$ cat config.mk
export PLATFORM = ihp-sg13g2
export DESIGN_NAME = mips_selftest_ctrl
export DESIGN_NICKNAME = d
export VERILOG_FILES = /design/src/rtl/mips_selftest_ctrl.sv
export SDC_FILE = /design/constraint.sdc
export NUM_CORES = 1
export LEC_CHECK = 0
export BUFFER_PORTS_ARGS = -buffer_cell sg13g2_buf_4
export CORE_ASPECT_RATIO = 2
export CORE_MARGIN = 20
export CORE_UTILIZATION = 54
export DETAILED_ROUTE_END_ITERATION = 16
export PLACE_DENSITY = 0.75
export SYNTH_ARGS = -nofsm -noshare
export SYNTH_HDL_FRONTEND = slang
export SYNTH_SLANG_ARGS = --single-unit
$ cat constraint.sdc
create_clock -name clk -period 3.15 [get_ports clk]
set_input_delay 0.1575 -clock clk [delete_from_list [all_inputs] [get_ports clk]]
set_output_delay 0.1575 -clock clk [all_outputs]
set_load 0.02 [all_outputs]
$ cat src/rtl/mips_selftest_ctrl.sv
// Self-test sequencer for the single-cycle MIPS core: reset it, run it for a
// bounded number of cycles, then compare a table of registers against expected values.
`timescale 1ns/1ps

module mips_selftest_ctrl #(
  parameter int DATA_W       = 32,
  parameter int ADDR_W       = 5,
  parameter int NUM_CHECKS   = 9,
  parameter int IDX_W        = 4,
  parameter int RESET_CYCLES = 2,
  parameter int CNT_W        = 16
) (
  input  logic              clk,
  input  logic              rst,
  input  logic              start,
  input  logic [CNT_W-1:0]  run_len,
  input  logic              halt,
  input  logic              cfg_we,
  input  logic [IDX_W-1:0]  cfg_idx,
  input  logic [ADDR_W-1:0] cfg_addr,
  input  logic [DATA_W-1:0] cfg_data,
  input  logic [DATA_W-1:0] cfg_mask,
  output logic              cpu_rst,
  output logic              cpu_en,
  output logic [ADDR_W-1:0] dbg_raddr,
  input  logic [DATA_W-1:0] dbg_rdata,
  output logic              busy,
  output logic              done,
  output logic              pass,
  output logic [IDX_W:0]    err_count,
  output logic [IDX_W-1:0]  first_fail_idx,
  output logic [DATA_W-1:0] first_fail_data,
  output logic [CNT_W-1:0]  cycles_run
);

  localparam logic [2:0] S_IDLE  = 3'd0;
  localparam logic [2:0] S_RESET = 3'd1;
  localparam logic [2:0] S_RUN   = 3'd2;
  localparam logic [2:0] S_CHECK = 3'd3;
  localparam logic [2:0] S_DONE  = 3'd4;

  localparam int               RC_W         = (RESET_CYCLES > 1) ? $clog2(RESET_CYCLES) : 1;
  localparam logic [RC_W-1:0]  RC_LAST      = RC_W'(RESET_CYCLES - 1);
  localparam logic [IDX_W-1:0] IDX_LAST     = IDX_W'(NUM_CHECKS - 1);
  localparam logic [IDX_W:0]   NUM_CHECKS_X = (IDX_W + 1)'(NUM_CHECKS);
  localparam logic [IDX_W:0]   ERR_MAX      = '1;
  localparam logic [IDX_W:0]   ERR_ONE      = (IDX_W + 1)'(1);
  localparam logic [CNT_W-1:0] CNT_ONE      = CNT_W'(1);

  logic [2:0]        state_q, state_d;
  logic [RC_W-1:0]   rst_cnt_q, rst_cnt_d;
  logic [CNT_W-1:0]  run_len_q, run_len_d;
  logic [CNT_W-1:0]  cycles_run_q, cycles_run_d;
  logic [IDX_W-1:0]  chk_idx_q, chk_idx_d;
  logic [IDX_W:0]    err_count_q, err_count_d;
  logic [IDX_W-1:0]  first_fail_idx_q, first_fail_idx_d;
  logic [DATA_W-1:0] first_fail_data_q, first_fail_data_d;

  logic [ADDR_W-1:0]   tbl_addr_q [NUM_CHECKS];
  logic [DATA_W-1:0]   tbl_data_q [NUM_CHECKS];
  logic [DATA_W-1:0]   tbl_mask_q [NUM_CHECKS];
  logic [NUM_CHECKS-1:0] tbl_valid_q, tbl_valid_d;

  logic tbl_we;
  logic cur_valid;
  logic mismatch;

  assign busy   = (state_q == S_RESET) || (state_q == S_RUN) || (state_q == S_CHECK);
  assign tbl_we = cfg_we && !busy && ({1'b0, cfg_idx} < NUM_CHECKS_X);

  // Unwritten entries carry X payloads; the valid bit turns them into mask-0 entries.
  assign cur_valid = tbl_valid_q[chk_idx_q];
  assign mismatch  = cur_valid && ((dbg_rdata ^ tbl_data_q[chk_idx_q]) & tbl_mask_q[chk_idx_q]) != '0;
  assign dbg_raddr = (state_q == S_CHECK && cur_valid) ? tbl_addr_q[chk_idx_q] : '0;

  always_comb begin
    // NOTE: every variable gets its hold value first, so no path leaves it unassigned and no latch is inferred.
    tbl_valid_d = tbl_valid_q;
    if (tbl_we) tbl_valid_d[cfg_idx] = 1'b1;
  end

  always_comb begin
    state_d           = state_q;
    rst_cnt_d         = rst_cnt_q;
    run_len_d         = run_len_q;
    cycles_run_d      = cycles_run_q;
    chk_idx_d         = chk_idx_q;
    err_count_d       = err_count_q;
    first_fail_idx_d  = first_fail_idx_q;
    first_fail_data_d = first_fail_data_q;

    case (state_q)
      S_IDLE, S_DONE: begin
        if (start) begin
          state_d           = S_RESET;
          rst_cnt_d         = '0;
          run_len_d         = (run_len == '0) ? CNT_ONE : run_len;
          cycles_run_d      = '0;
          chk_idx_d         = '0;
          err_count_d       = '0;
          first_fail_idx_d  = '0;
          first_fail_data_d = '0;
        end
      end
      S_RESET: begin
        if (rst_cnt_q == RC_LAST) state_d = S_RUN;
        else                      rst_cnt_d = rst_cnt_q + RC_W'(1);
      end
      S_RUN: begin
        // The exit cycle itself is counted, hence comparing the incremented value.
        cycles_run_d = cycles_run_q + CNT_ONE;
        if (cycles_run_d == run_len_q || halt) begin
          state_d   = S_CHECK;
          chk_idx_d = '0;
        end
      end
      S_CHECK: begin
        if (mismatch) begin
          if (err_count_q == '0) begin
            first_fail_idx_d  = chk_idx_q;
            first_fail_data_d = dbg_rdata;
          end
          if (err_count_q != ERR_MAX) err_count_d = err_count_q + ERR_ONE;
        end
        if (chk_idx_q == IDX_LAST) state_d = S_DONE;
        else                       chk_idx_d = chk_idx_q + IDX_W'(1);
      end
      default: state_d = S_IDLE;
    endcase
  end

  // NOTE: sequential state uses non-blocking assignments so every flop samples pre-edge values.
  always_ff @(posedge clk or posedge rst) begin
    if (rst) begin
      state_q           <= S_IDLE;
      rst_cnt_q         <= '0;
      run_len_q         <= '0;
      cycles_run_q      <= '0;
      chk_idx_q         <= '0;
      err_count_q       <= '0;
      first_fail_idx_q  <= '0;
      first_fail_data_q <= '0;
      tbl_valid_q       <= '0;
    end else begin
      state_q           <= state_d;
      rst_cnt_q         <= rst_cnt_d;
      run_len_q         <= run_len_d;
      cycles_run_q      <= cycles_run_d;
      chk_idx_q         <= chk_idx_d;
      err_count_q       <= err_count_d;
      first_fail_idx_q  <= first_fail_idx_d;
      first_fail_data_q <= first_fail_data_d;
      tbl_valid_q       <= tbl_valid_d;
    end
  end

  // NOTE: table payload is plain storage with no reset; validity is tracked by tbl_valid_q.
  always_ff @(posedge clk) begin
    if (tbl_we) begin
      tbl_addr_q[cfg_idx] <= cfg_addr;
      tbl_data_q[cfg_idx] <= cfg_data;
      tbl_mask_q[cfg_idx] <= cfg_mask;
    end
  end

  assign cpu_rst         = (state_q == S_IDLE) || (state_q == S_RESET);
  assign cpu_en          = (state_q == S_RUN);
  assign done            = (state_q == S_DONE);
  assign pass            = done && (err_count_q == '0);
  assign err_count       = err_count_q;
  assign first_fail_idx  = first_fail_idx_q;
  assign first_fail_data = first_fail_data_q;
  assign cycles_run      = cycles_run_q;

endmodule

==> flow_metrics.py, run 1 <==
metrics = {
    "synth": {
        "synthDistinctLibCells": 38,
        "yosys_register_bits": 711,
        "avgSynthCellArea_sq_um": 24.09,
        "yosys.area.top_type_share_pct": 56.17,
        "yosysSeqAreaShare_pct": 56.17,
        "yosysTopAreaCell": "dfrbpq_1",
        "synth.top_cells.by_area": "dfrbpq_1, mux2_1, xor2_1, mux4_1, buf_1",
        "synth_cells": 2574,
        "yosysWarnings": 1,
        "syn-cell-area_sq_mm": 0.06201,
    },
    "clock_tree": {
        "htreeDepth": 4,
        "post-cts-setup-buffers": 0,
        "cts_buffers": 106,
        "cts_buffer_depth": 3,
        "clock_latency_ns": 0.34,
        "cts_root_buf": "buf_16",
        "clock-sinks": 711,
        "clkTransAtPathRegs_ns": 0.02,
        "cts_tree": "done",
    },
    "setup_path": {
        "crit_arrival_ns": 2.96,
        "crit_path_start_kind": "flip-flop",
        "setup.worst_path.start": "chk_idx_q[2]$_DFFE_PP0P_",
        "worstSetupEndpointType": "flip-flop",
        "cp.required_ns": 3.37,
        "rr_startpoint": "chk_idx_q[2]$_DFFE_PP0P_",
        "criticalPathCategory": "reg -> reg",
        "cp_max_fo": 8,
        "r2r_slack_ns": 0.42,
    },
    "pwr": {
        "power.total_uw": 29240,
        "ir_worst_vdd_v": 0.01906,
        "leakage_uw": 2.983,
        "p_per_area_mw_per_mm2": 387.4,
    },
    "floorplanning": {
        "start_util_pct": 54.47,
        "die-width_um": 279.6,
        "tapCellCount": 0,
        "rows": 126,
        "design.die.area_sq_mm": 0.1452,
        "core-area_sq_mm": 0.1139,
        "chipHeight_um": 519.2,
        "ios": 193,
    },
    "finish": {
        "area_growth_pct": 21.73,
        "final_cell_mix": "dfrbpq_1, mux2_1, tiehi, buf_1, buf_4",
        "diodes": 0,
        "final_nets": 3779,
        "final_common_cell": "dfrbpq_1",
        "ff_latch_area_sq_mm": 0.03483,
        "final_layout_size_suffix_gt1_share_pct": 9.811,
        "multiInputGateArea_sq_mm": 0.02390,
        "fillers": 4951,
    },
    "min_path": {
        "worstHoldStart": "dbg_rdata[0]",
        "hold_class": "in -> reg",
    },
    "placement": {
        "dpl.hpwl_mm": 104.1,
        "routabilityCongestion": 0.5029,
        "portBuffers": 192,
    },
    "route": {
        "first_pass_iters": 5,
        "antenna_left": 0,
        "viasPerCell": 6.286,
        "vias": 23000,
        "wl_per_cell_um": 36.36,
        "wl_mm": 133.0,
        "route.detailed.drc": 0,
        "drtIter0Drc": 1389,
    },
    "global_route": {
        "grt_max_degree": 17,
        "grt_pass1_vias": 23880,
        "grt_pass1_wl_mm": 195.4,
        "antenna_found_initial": 3,
        "gr-total-overflow": 0,
        "gr-usage-all-layers_pct": 11.83,
    },
    "sta": {
        "drv_fanout": 1,
        "maxSlewViolCount": 0,
        "clock_skew_ns": 0.01788,
        "tightest_slew_ns": 0.9446,
        "holdWs_ns": 0.07727,
        "relSlewSlack_pct": 62.33,
        "fin_tns_setup_ns": 0,
        "finalHoldViolations": 0,
        "min_period_ns": 2.733,
        "rsz0062_at_grt": "no",
        "fmax_mhz": 365.9,
        "setup_viol": 0,
        "post-route-period-util_pct": 86.76,
    },
    "status": {
        "violations": "max-fanout violations",
        "status": "finished, violations left",
    },
    "job": {
        "cap_violations": 0,
    },
}
final cells by class:
class | count | share of cell area [%]
Multi-Input combinational cell | 1573 | 31.66
Inverter | 21 | 0.1562
Sequential cell | 711 | 46.14
Clock inverter | 1 | 0.007211
Clock buffer | 113 | 6.790
Timing Repair Buffer | 619 | 9.271
Tie cell | 621 | 5.971
final timing paths:
check / end / cells past startpoint
hold / removal: first_fail_data[0]$_DFFE_PP0P_ / 2
setup / recovery: first_fail_data[28]$_DFFE_PP0P_ / 15
hold reg to reg: run_len_q[0]$_DFFE_PP0P_ / 2
max in group asynchronous: first_fail_data[3]$_DFFE_PP0P_ / 5
setup reg to reg: first_fail_data[28]$_DFFE_PP0P_ / 15
min in group asynchronous: run_len_q[12]$_DFFE_PP0P_ / 2
synth_stat cells (all sizes together):
| master | n |
|---|---|
| dfrbpq | 711 |
| mux2 | 705 |
| buf | 268 |
| xor2 | 192 |
| and2 | 74 |
| o21ai | 67 |
| nand2 | 65 |
| a21oi | 64 |
| mux4 | 59 |
| nand3 | 50 |
| a221oi | 49 |
| nor2 | 40 |
| a22oi | 38 |
| nor2b | 36 |
| nand2b | 22 |
| inv | 21 |
| nor3 | 18 |
| nor4 | 16 |
| xnor2 | 14 |
| nand4 | 13 |
| and3 | 12 |
| or2 | 12 |
| a21o | 8 |
| and4 | 7 |
| nand3b | 6 |
| or3 | 5 |
| or4 | 1 |
| tiehi | 1 |
critical path: stages (launching register included):
cell and delay (ns):
dfrbpq_1 0.19, buf_2 0.17, buf_2 0.20, buf_1 0.20, buf_1 0.20, nand2b_1 0.11, a21oi_1 0.08, a22oi_1 0.14
and3_1 0.15, a22oi_1 0.19, nor4_2 0.19, a21oi_1 0.14, nand2_2 0.18, buf_4 0.18, buf_4 0.14, mux2_1 0.17
per-stage QoR:
step | worst slack (ns) | util [%] | cell area (sq um) | std cells
finish | 0.4171 | 66.30 | 75490 | 3659
global route | 0.2190 | 66.30 | 75490 | 3659
CTS | 0.3977 | 66.30 | 75490 | 3659
detailed placement | 0.4237 | 60.26 | 68610 | 3438
global placement | 0.4368 | 60.26 | 68610 | 3438
floorplan | 1.230 | - | 66510 | 3194
metal layers:
metal / track usage (%) / part of all wire, % / wire, um
Metal3: 15.94 / 38 / 50560
Metal4: 0.5865 / 4.8 / 6379
Metal2: 32.35 / 57 / 76090
Metal5: 0 / 0.0030 / 4
logic make-up after synthesis:
logic type / share of synthesized area (%)
AO/OA/AOI/OAI: 3.892
XOR/XNOR: 4.822
buffers and inverters: 5.278
flip-flops: 56.17
multiplexers: 24.25
other: 0.01170
AND/OR/NAND/NOR: 5.574
state kept, by name, indices dropped and copies added, names as in the netlist:
register and cells:
tbl_addr_q 45, err_count 5, rst_cnt_q 1, tbl_mask_q 288, chk_idx_q 4, first_fail_idx 4
state_q 3, tbl_data_q 288, tbl_valid_q 9, cycles_run 16, run_len_q 16, first_fail_data 32
where the power goes:
part	internal [uW]	switching, uW
logic	2930	2590
clock network	5200	2690
registers	15000	824
what timing repair did:
action / CTS / global route
hold buffers: 107 / 0
resized for setup: 0 / 0
endpoints found under the hold margin: 148 / 0
Note: power is estimated with default switching activity, not from simulation.
==> run 2: changes to the inputs <==
Settings changed: CORE_UTILIZATION 54 to 40, PLACE_DENSITY 0.75 to not set.
==> run 2 against run 1 <==
Net effect:
- the flow still finishes with violations (max-fanout violations)
- hold slack worse by 0.036 ns
- clock skew barely moved
- non-clock buffer count rose by 6
- critical path type unchanged
- combinational power increased by 1%
- clock-buffer cell count is the same
- total power up 0.57%
- die area grew 31%
- clock power increased by 0.9%
==> flow_metrics.py, run 2 (synthesis results as in run 1) <==
metrics = {
    "finish": {
        "final_cell_mix": "dfrbpq_1, mux2_1, tiehi, buf_1, buf_4",
        "diodes": 0,
        "fillers": 8348,
        "final_area_sq_mm": 0.07573,
        "final_nets": 3785,
        "final_common_cell": "dfrbpq_1",
        "area_growth_pct": 22.12,
        "final_layout_size_suffix_gt1_share_pct": 10.20,
        "top_regs": "tbl_data_q x288, tbl_mask_q x288, tbl_addr_q x45",
        "final_util_pct": 49.38,
    },
    "setup_path": {
        "crit_path_start_kind": "flip-flop",
        "setup.worst_path.start": "chk_idx_q[0]$_DFFE_PP0P_",
        "slowest_stage": "dfrbpq_1",
        "rr_startpoint": "chk_idx_q[0]$_DFFE_PP0P_",
        "reg2reg_depth": 11,
        "worstSetupEndpointType": "flip-flop",
        "r2r_slack_ns": 0.25,
        "crit_arrival_ns": 3.12,
        "crit_family": "buffers and inverters",
        "criticalPathCategory": "reg -> reg",
        "crit_buf_inv": 3,
        "worstReg2RegEnd": "first_fail_data[10]$_DFFE_PP0P_",
        "critPathMaxStageDelay_ns": 0.42,
        "path_cells": "buf_1, mux4_1, mux2_1, a22oi_1, nand4_1, nor4_2, a21oi_1, nand2_2, buf_8, buf_1, mux2_1",
        "cp_max_fo": 8,
        "cp.required_ns": 3.37,
        "cp.depth": 11,
        "crit_end": "first_fail_data[10]$_DFFE_PP0P_",
    },
    "sta": {
        "drv_fanout": 1,
        "finalHoldViolations": 0,
        "tightest_slew_ns": 0.7056,
        "fin_tns_setup_ns": 0,
        "relSlewSlack_pct": 71.86,
        "post-route-period-util_pct": 92.02,
        "setup_viol": 0,
        "min_period_ns": 2.899,
        "maxSlewViolCount": 0,
        "clock_skew_ns": 0.01803,
        "rsz0062_at_grt": "no",
        "fmax_mhz": 345.0,
    },
    "clock_tree": {
        "cts_buffer_depth": 3,
        "post-cts-setup-buffers": 0,
        "clkTransAtPathRegs_ns": 0.02,
        "clock-sinks": 711,
        "cts_tree": "done",
        "clock_latency_ns": 0.35,
        "cts_root_buf": "buf_16",
        "htreeDepth": 4,
        "cts_buffers": 106,
    },
    "pwr": {
        "clkPwrFrac_pct": 27.1,
        "switchingPower_uw": 6176,
        "leakage_uw": 5.374,
        "ir_worst_vdd_v": 0.009046,
        "swShare_pct": 21.00,
        "power.total_uw": 29410,
        "p_per_area_mw_per_mm2": 388.3,
        "p_seq_share_pct": 53.9,
        "combinationalPowerShare_pct": 19.0,
        "internal_power_uw": 23230,
    },
    "route": {
        "first_pass_iters": 5,
        "viasPerCell": 6.074,
        "vias": 22260,
        "route.detailed.drc": 0,
        "drtIter0Drc": 1252,
        "antenna_left": 0,
        "wl_per_cell_um": 38.21,
        "wl_mm": 140.1,
    },
    "global_route": {
        "gr-usage-all-layers_pct": 9.446,
        "gr-total-overflow": 0,
        "grt_pass1_vias": 23270,
        "grt_pass1_wl_mm": 197.4,
        "antenna_found_initial": 1,
        "grt_max_degree": 17,
    },
    "floorplanning": {
        "ios": 193,
        "design.die.area_sq_mm": 0.1900,
        "core-area_sq_mm": 0.1534,
        "start_util_pct": 40.43,
        "die-width_um": 318.4,
        "rows": 146,
        "tapCellCount": 0,
        "chipHeight_um": 596.8,
    },
    "status": {
        "status": "finished, violations left",
        "violations": "max-fanout violations",
    },
    "placement": {
        "dpl.hpwl_mm": 111.1,
        "routabilityCongestion": 0.5077,
        "dpl_cell_area_sq_mm": 0.06888,
        "portBuffers": 192,
    },
    "job": {
        "cap_violations": 0,
    },
    "min_path": {
        "hold_class": "in -> reg",
        "min_path_cells": 2,
    },
}
## run 2: layout make-up
cell class	instances	area, sq um	share of cell area, %
Tie cell	621	4507	5.951
Inverter	21	117.9	0.1557
Timing Repair Buffer	625	7234	9.552
Clock inverter	1	5.443	0.007188
Multi-Input combinational cell	1573	23910	31.57
Sequential cell	711	34830	45.99
Clock buffer	113	5126	6.768
## run 2: through the flow
step           setup slack, ns  std cells  hold WS [ns]
2_1_floorplan            1.230       3194        0.2531
3_3_place_gp            0.1226       3446        0.2828
3_5_place_dp           0.09086       3446        0.2871
4_1_cts                0.06378       3662      0.001824
5_1_grt                0.04155       3665      0.001133
6_report                0.2514       3665       0.04123
## run 2: worst register-to-register path: cells and delay by family, from the launching register on
family	cells	stage delay (ns)
compound gates	2	0.41
buf+inv	3	0.73
flops	1	0.42
mux	3	0.65
simple gates	3	0.59
## run 2: layer usage
| layer | share of wire (%) | GRT usage (%) | vias to the layer above | wire, um |
|---|---|---|---|---|
| Metal5 | 0.0029 | 0 | - | 4 |
| Metal1 | - | - | 11310 | - |
| Metal3 | 40 | 13.37 | 491 | 55370 |
| Metal4 | 3.1 | 0.2978 | 2 | 4404 |
| Metal2 | 57 | 25.40 | 10460 | 80270 |
## run 2: how the worst min path moves through the flow
stage | start | end
floorplan | run_len[11] | run_len_q[11]$_DFFE_PP0P_
global placement | run_len_q[0]$_DFFE_PP0P_ | run_len_q[0]$_DFFE_PP0P_
detailed placement | run_len_q[0]$_DFFE_PP0P_ | run_len_q[0]$_DFFE_PP0P_
CTS | dbg_rdata[20] | first_fail_data[20]$_DFFE_PP0P_
global route | run_len[0] | run_len_q[0]$_DFFE_PP0P_
finish | cfg_data[20] | tbl_data_q[8][20]$_DFFE_PP_
## run 2: what timing repair did
item                                    in CTS  in global routing
endpoints found under the hold margin      151                  3
hold buffers                               102                  3
resized for setup                            0                  2
endpoints found under the setup margin       0                  4
## run 2: power groups by stage
stage | combinational, uW | clock [uW] | sequential, uW
detailed placement | 5500 | 0 | 16000
global placement | 5450 | 0 | 16000
CTS | 5610 | 8000 | 15900
floorplan | 4000 | 0 | 15700
finish | 5580 | 7960 | 15900
global route | 6010 | 8310 | 16000
==> run 3: changes to the inputs <==
--- a/config.mk
+++ b/config.mk
@@ -12,2 +12,3 @@
 export DETAILED_ROUTE_END_ITERATION = 16
+export SETUP_SLACK_MARGIN = 0.02
 export SYNTH_ARGS = -nofsm -noshare
==> constraint.sdc (replaced) <==
create_clock -name clk -period 3.15 [get_ports clk]
set_input_delay 0.4725 -clock clk [delete_from_list [all_inputs] [get_ports clk]]
set_output_delay 0.4725 -clock clk [all_outputs]
set_load 0.02 [all_outputs]
==> run 3 against run 2 <==
Net effect:
- the run still ends with max-fanout violations unresolved
- non-clock buffer count down 103
- critical path depth up 4
- die area unchanged
==> flow_metrics.py, run 3 (synthesis results as in run 1) <==
metrics = {
    "status": {
        "status": "finished, violations left",
        "violations": "max-fanout violations",
    },
    "placement": {
        "dpl.hpwl_mm": 107.5,
        "routabilityCongestion": 0.5083,
        "portBuffers": 192,
        "place_ws_ns": 0.3142,
        "dpl_cell_area_sq_mm": 0.06887,
    },
    "clock_tree": {
        "cts_buffer_depth": 3,
        "cts_tree": "done",
        "cts_resized": 0,
        "htreeDepth": 4,
        "postCtsHoldBufs": 0,
        "clock-sinks": 711,
        "post-cts-setup-buffers": 0,
        "cts_buffers": 106,
        "clkTransAtPathRegs_ns": 0.02,
        "clock_latency_ns": 0.35,
        "cts_root_buf": "buf_16",
    },
    "min_path": {
        "hold_class": "in -> reg",
    },
    "pwr": {
        "swShare_pct": 20.95,
        "ir_worst_vdd_v": 0.009815,
        "combinationalPowerShare_pct": 18.8,
        "p_per_area_mw_per_mm2": 395.2,
        "p_seq_share_pct": 54.0,
        "power.total_uw": 29250,
        "leakage_uw": 5.445,
        "clkPwrFrac_pct": 27.2,
        "internal_power_uw": 23110,
        "switchingPower_uw": 6128,
    },
    "sta": {
        "finalHoldViolations": 0,
        "rsz0062_at_grt": "no",
        "drv_fanout": 1,
        "tightest_slew_ns": 0.8681,
        "maxSlewViolCount": 0,
        "min_period_ns": 2.811,
        "layout_setup_ws_ns": 0.3390,
        "post-route-period-util_pct": 89.24,
        "setup_viol": 0,
        "fmax_mhz": 355.7,
        "relSlewSlack_pct": 65.38,
        "fin_tns_setup_ns": 0,
        "clock_skew_ns": 0.01994,
    },
    "finish": {
        "final_area_sq_mm": 0.07401,
        "final_cell_mix": "dfrbpq_1, mux2_1, tiehi, buf_1, buf_4",
        "fillers": 8454,
        "top_regs": "tbl_data_q x288, tbl_mask_q x288, tbl_addr_q x45",
        "final_nets": 3682,
        "final_common_cell": "dfrbpq_1",
        "area_growth_pct": 19.35,
        "final_layout_size_suffix_gt1_share_pct": 10.47,
    },
    "floorplanning": {
        "core-area_sq_mm": 0.1534,
        "tapCellCount": 0,
        "start_util_pct": 40.43,
        "die-width_um": 318.4,
        "rows": 146,
        "design.die.area_sq_mm": 0.1900,
        "chipHeight_um": 596.8,
        "ios": 193,
    },
    "setup_path": {
        "path_common_cell": "buf_8",
        "r2r_slack_ns": 0.34,
        "cp_max_fo": 8,
        "crit_arrival_ns": 3.03,
        "worstSetupEndpointType": "flip-flop",
        "criticalPathCategory": "reg -> reg",
        "cp.required_ns": 3.37,
        "path_cells": "buf_8, buf_8, buf_2, buf_1, and2_1, a221oi_1, nor4_1, nor4_1, and4_1, and4_1, a21oi_1, nand2_2, buf_8, buf_1, mux2_1",
        "slowest_stage": "dfrbpq_1",
        "critPathMaxStageDelay_ns": 0.29,
        "crit_path_start_kind": "flip-flop",
    },
    "route": {
        "viasPerCell": 6.019,
        "route.detailed.drc": 0,
        "wl_metal4_mm": 2.551,
        "antenna_left": 0,
        "first_pass_iters": 5,
        "wl_mm": 135.9,
        "vias": 21450,
        "metal3_wirelength_mm": 54.67,
        "drtIter0Drc": 1130,
        "wl_per_cell_um": 38.14,
        "metal2_length_mm": 78.71,
    },
    "global_route": {
        "grt_pass1_vias": 22830,
        "gr-total-overflow": 0,
        "grt_pass1_wl_mm": 193.7,
        "antenna_found_initial": 1,
        "gr-usage-all-layers_pct": 9.219,
        "grt_max_degree": 17,
    },
    "job": {
        "cap_violations": 0,
    },
}
==> run 3: changes by cell type in the layout (fill, tap and decap cells not counted), moves of 2 or more <==
cell           change
antennanp          +2
buf_4              +4
buf_8              -3
dlygate4sd3_1    -105
==> run 3: worst max-delay path: cells and delay by family, from the launching register on <==
family	cells	cell delay [ns]
simple gates	6	1.03
compound gates	2	0.39
flops	1	0.29
mux	1	0.18
buf+inv	6	0.77
==> run 3: power by group through the flow <==
stage	combinational [uW]	clock (uW)	sequential, uW
after global routing	5960	8310	15900
after detailed placement	5520	0	15900
after CTS	5550	7990	15800
after floorplan	4000	0	15700
final	5510	7950	15800
after global placement	5480	0	15900
==> run 3: metrics by stage <==
stage	hold slack (ns)	cells	util, %
after floorplan	0.2682	3194	-
after global placement	0.2839	3448	44.90
after detailed placement	0.2859	3448	44.90
after CTS	0.1866	3562	48.25
after global routing	0.1762	3562	48.25
final	0.2948	3564	48.26
==> run 3: per-layer routing <==
layer / share of wire (%) / track usage, %
Metal5: 0 / 0
Metal4: 1.9 / 0.09780
Metal3: 40 / 13.29
Metal2: 58 / 24.68
==> run 3: final timing paths <==
check                                          from                              end  cells past startpoint
max                        chk_idx_q[2]$_DFFE_PP0P_   first_fail_data[7]$_DFFE_PP0P_                     15
min                                     run_len[11]        run_len_q[11]$_DFFE_PP0P_                      3
max reg2reg                chk_idx_q[2]$_DFFE_PP0P_   first_fail_data[7]$_DFFE_PP0P_                     15
min reg2reg                run_len_q[0]$_DFFE_PP0P_         run_len_q[0]$_DFFE_PP0P_                      2
max in group asynchronous                       rst       tbl_valid_q[1]$_DFFE_PP0P_                      5
min in group asynchronous                       rst  first_fail_data[18]$_DFFE_PP0P_                      2
==> run 3: final cells by class <==
type | instances | area [sq um] | area share, %
diodes | 2 | 10.89 | 0.01471
clock buffers | 113 | 5126 | 6.925
clock inverters | 1 | 5.443 | 0.007354
inverters | 21 | 117.9 | 0.1593
multi-input cells | 1573 | 23900 | 32.29
flip-flops and latches | 711 | 34830 | 47.06
tie cells | 621 | 4507 | 6.089
repair buffers | 522 | 5514 | 7.450
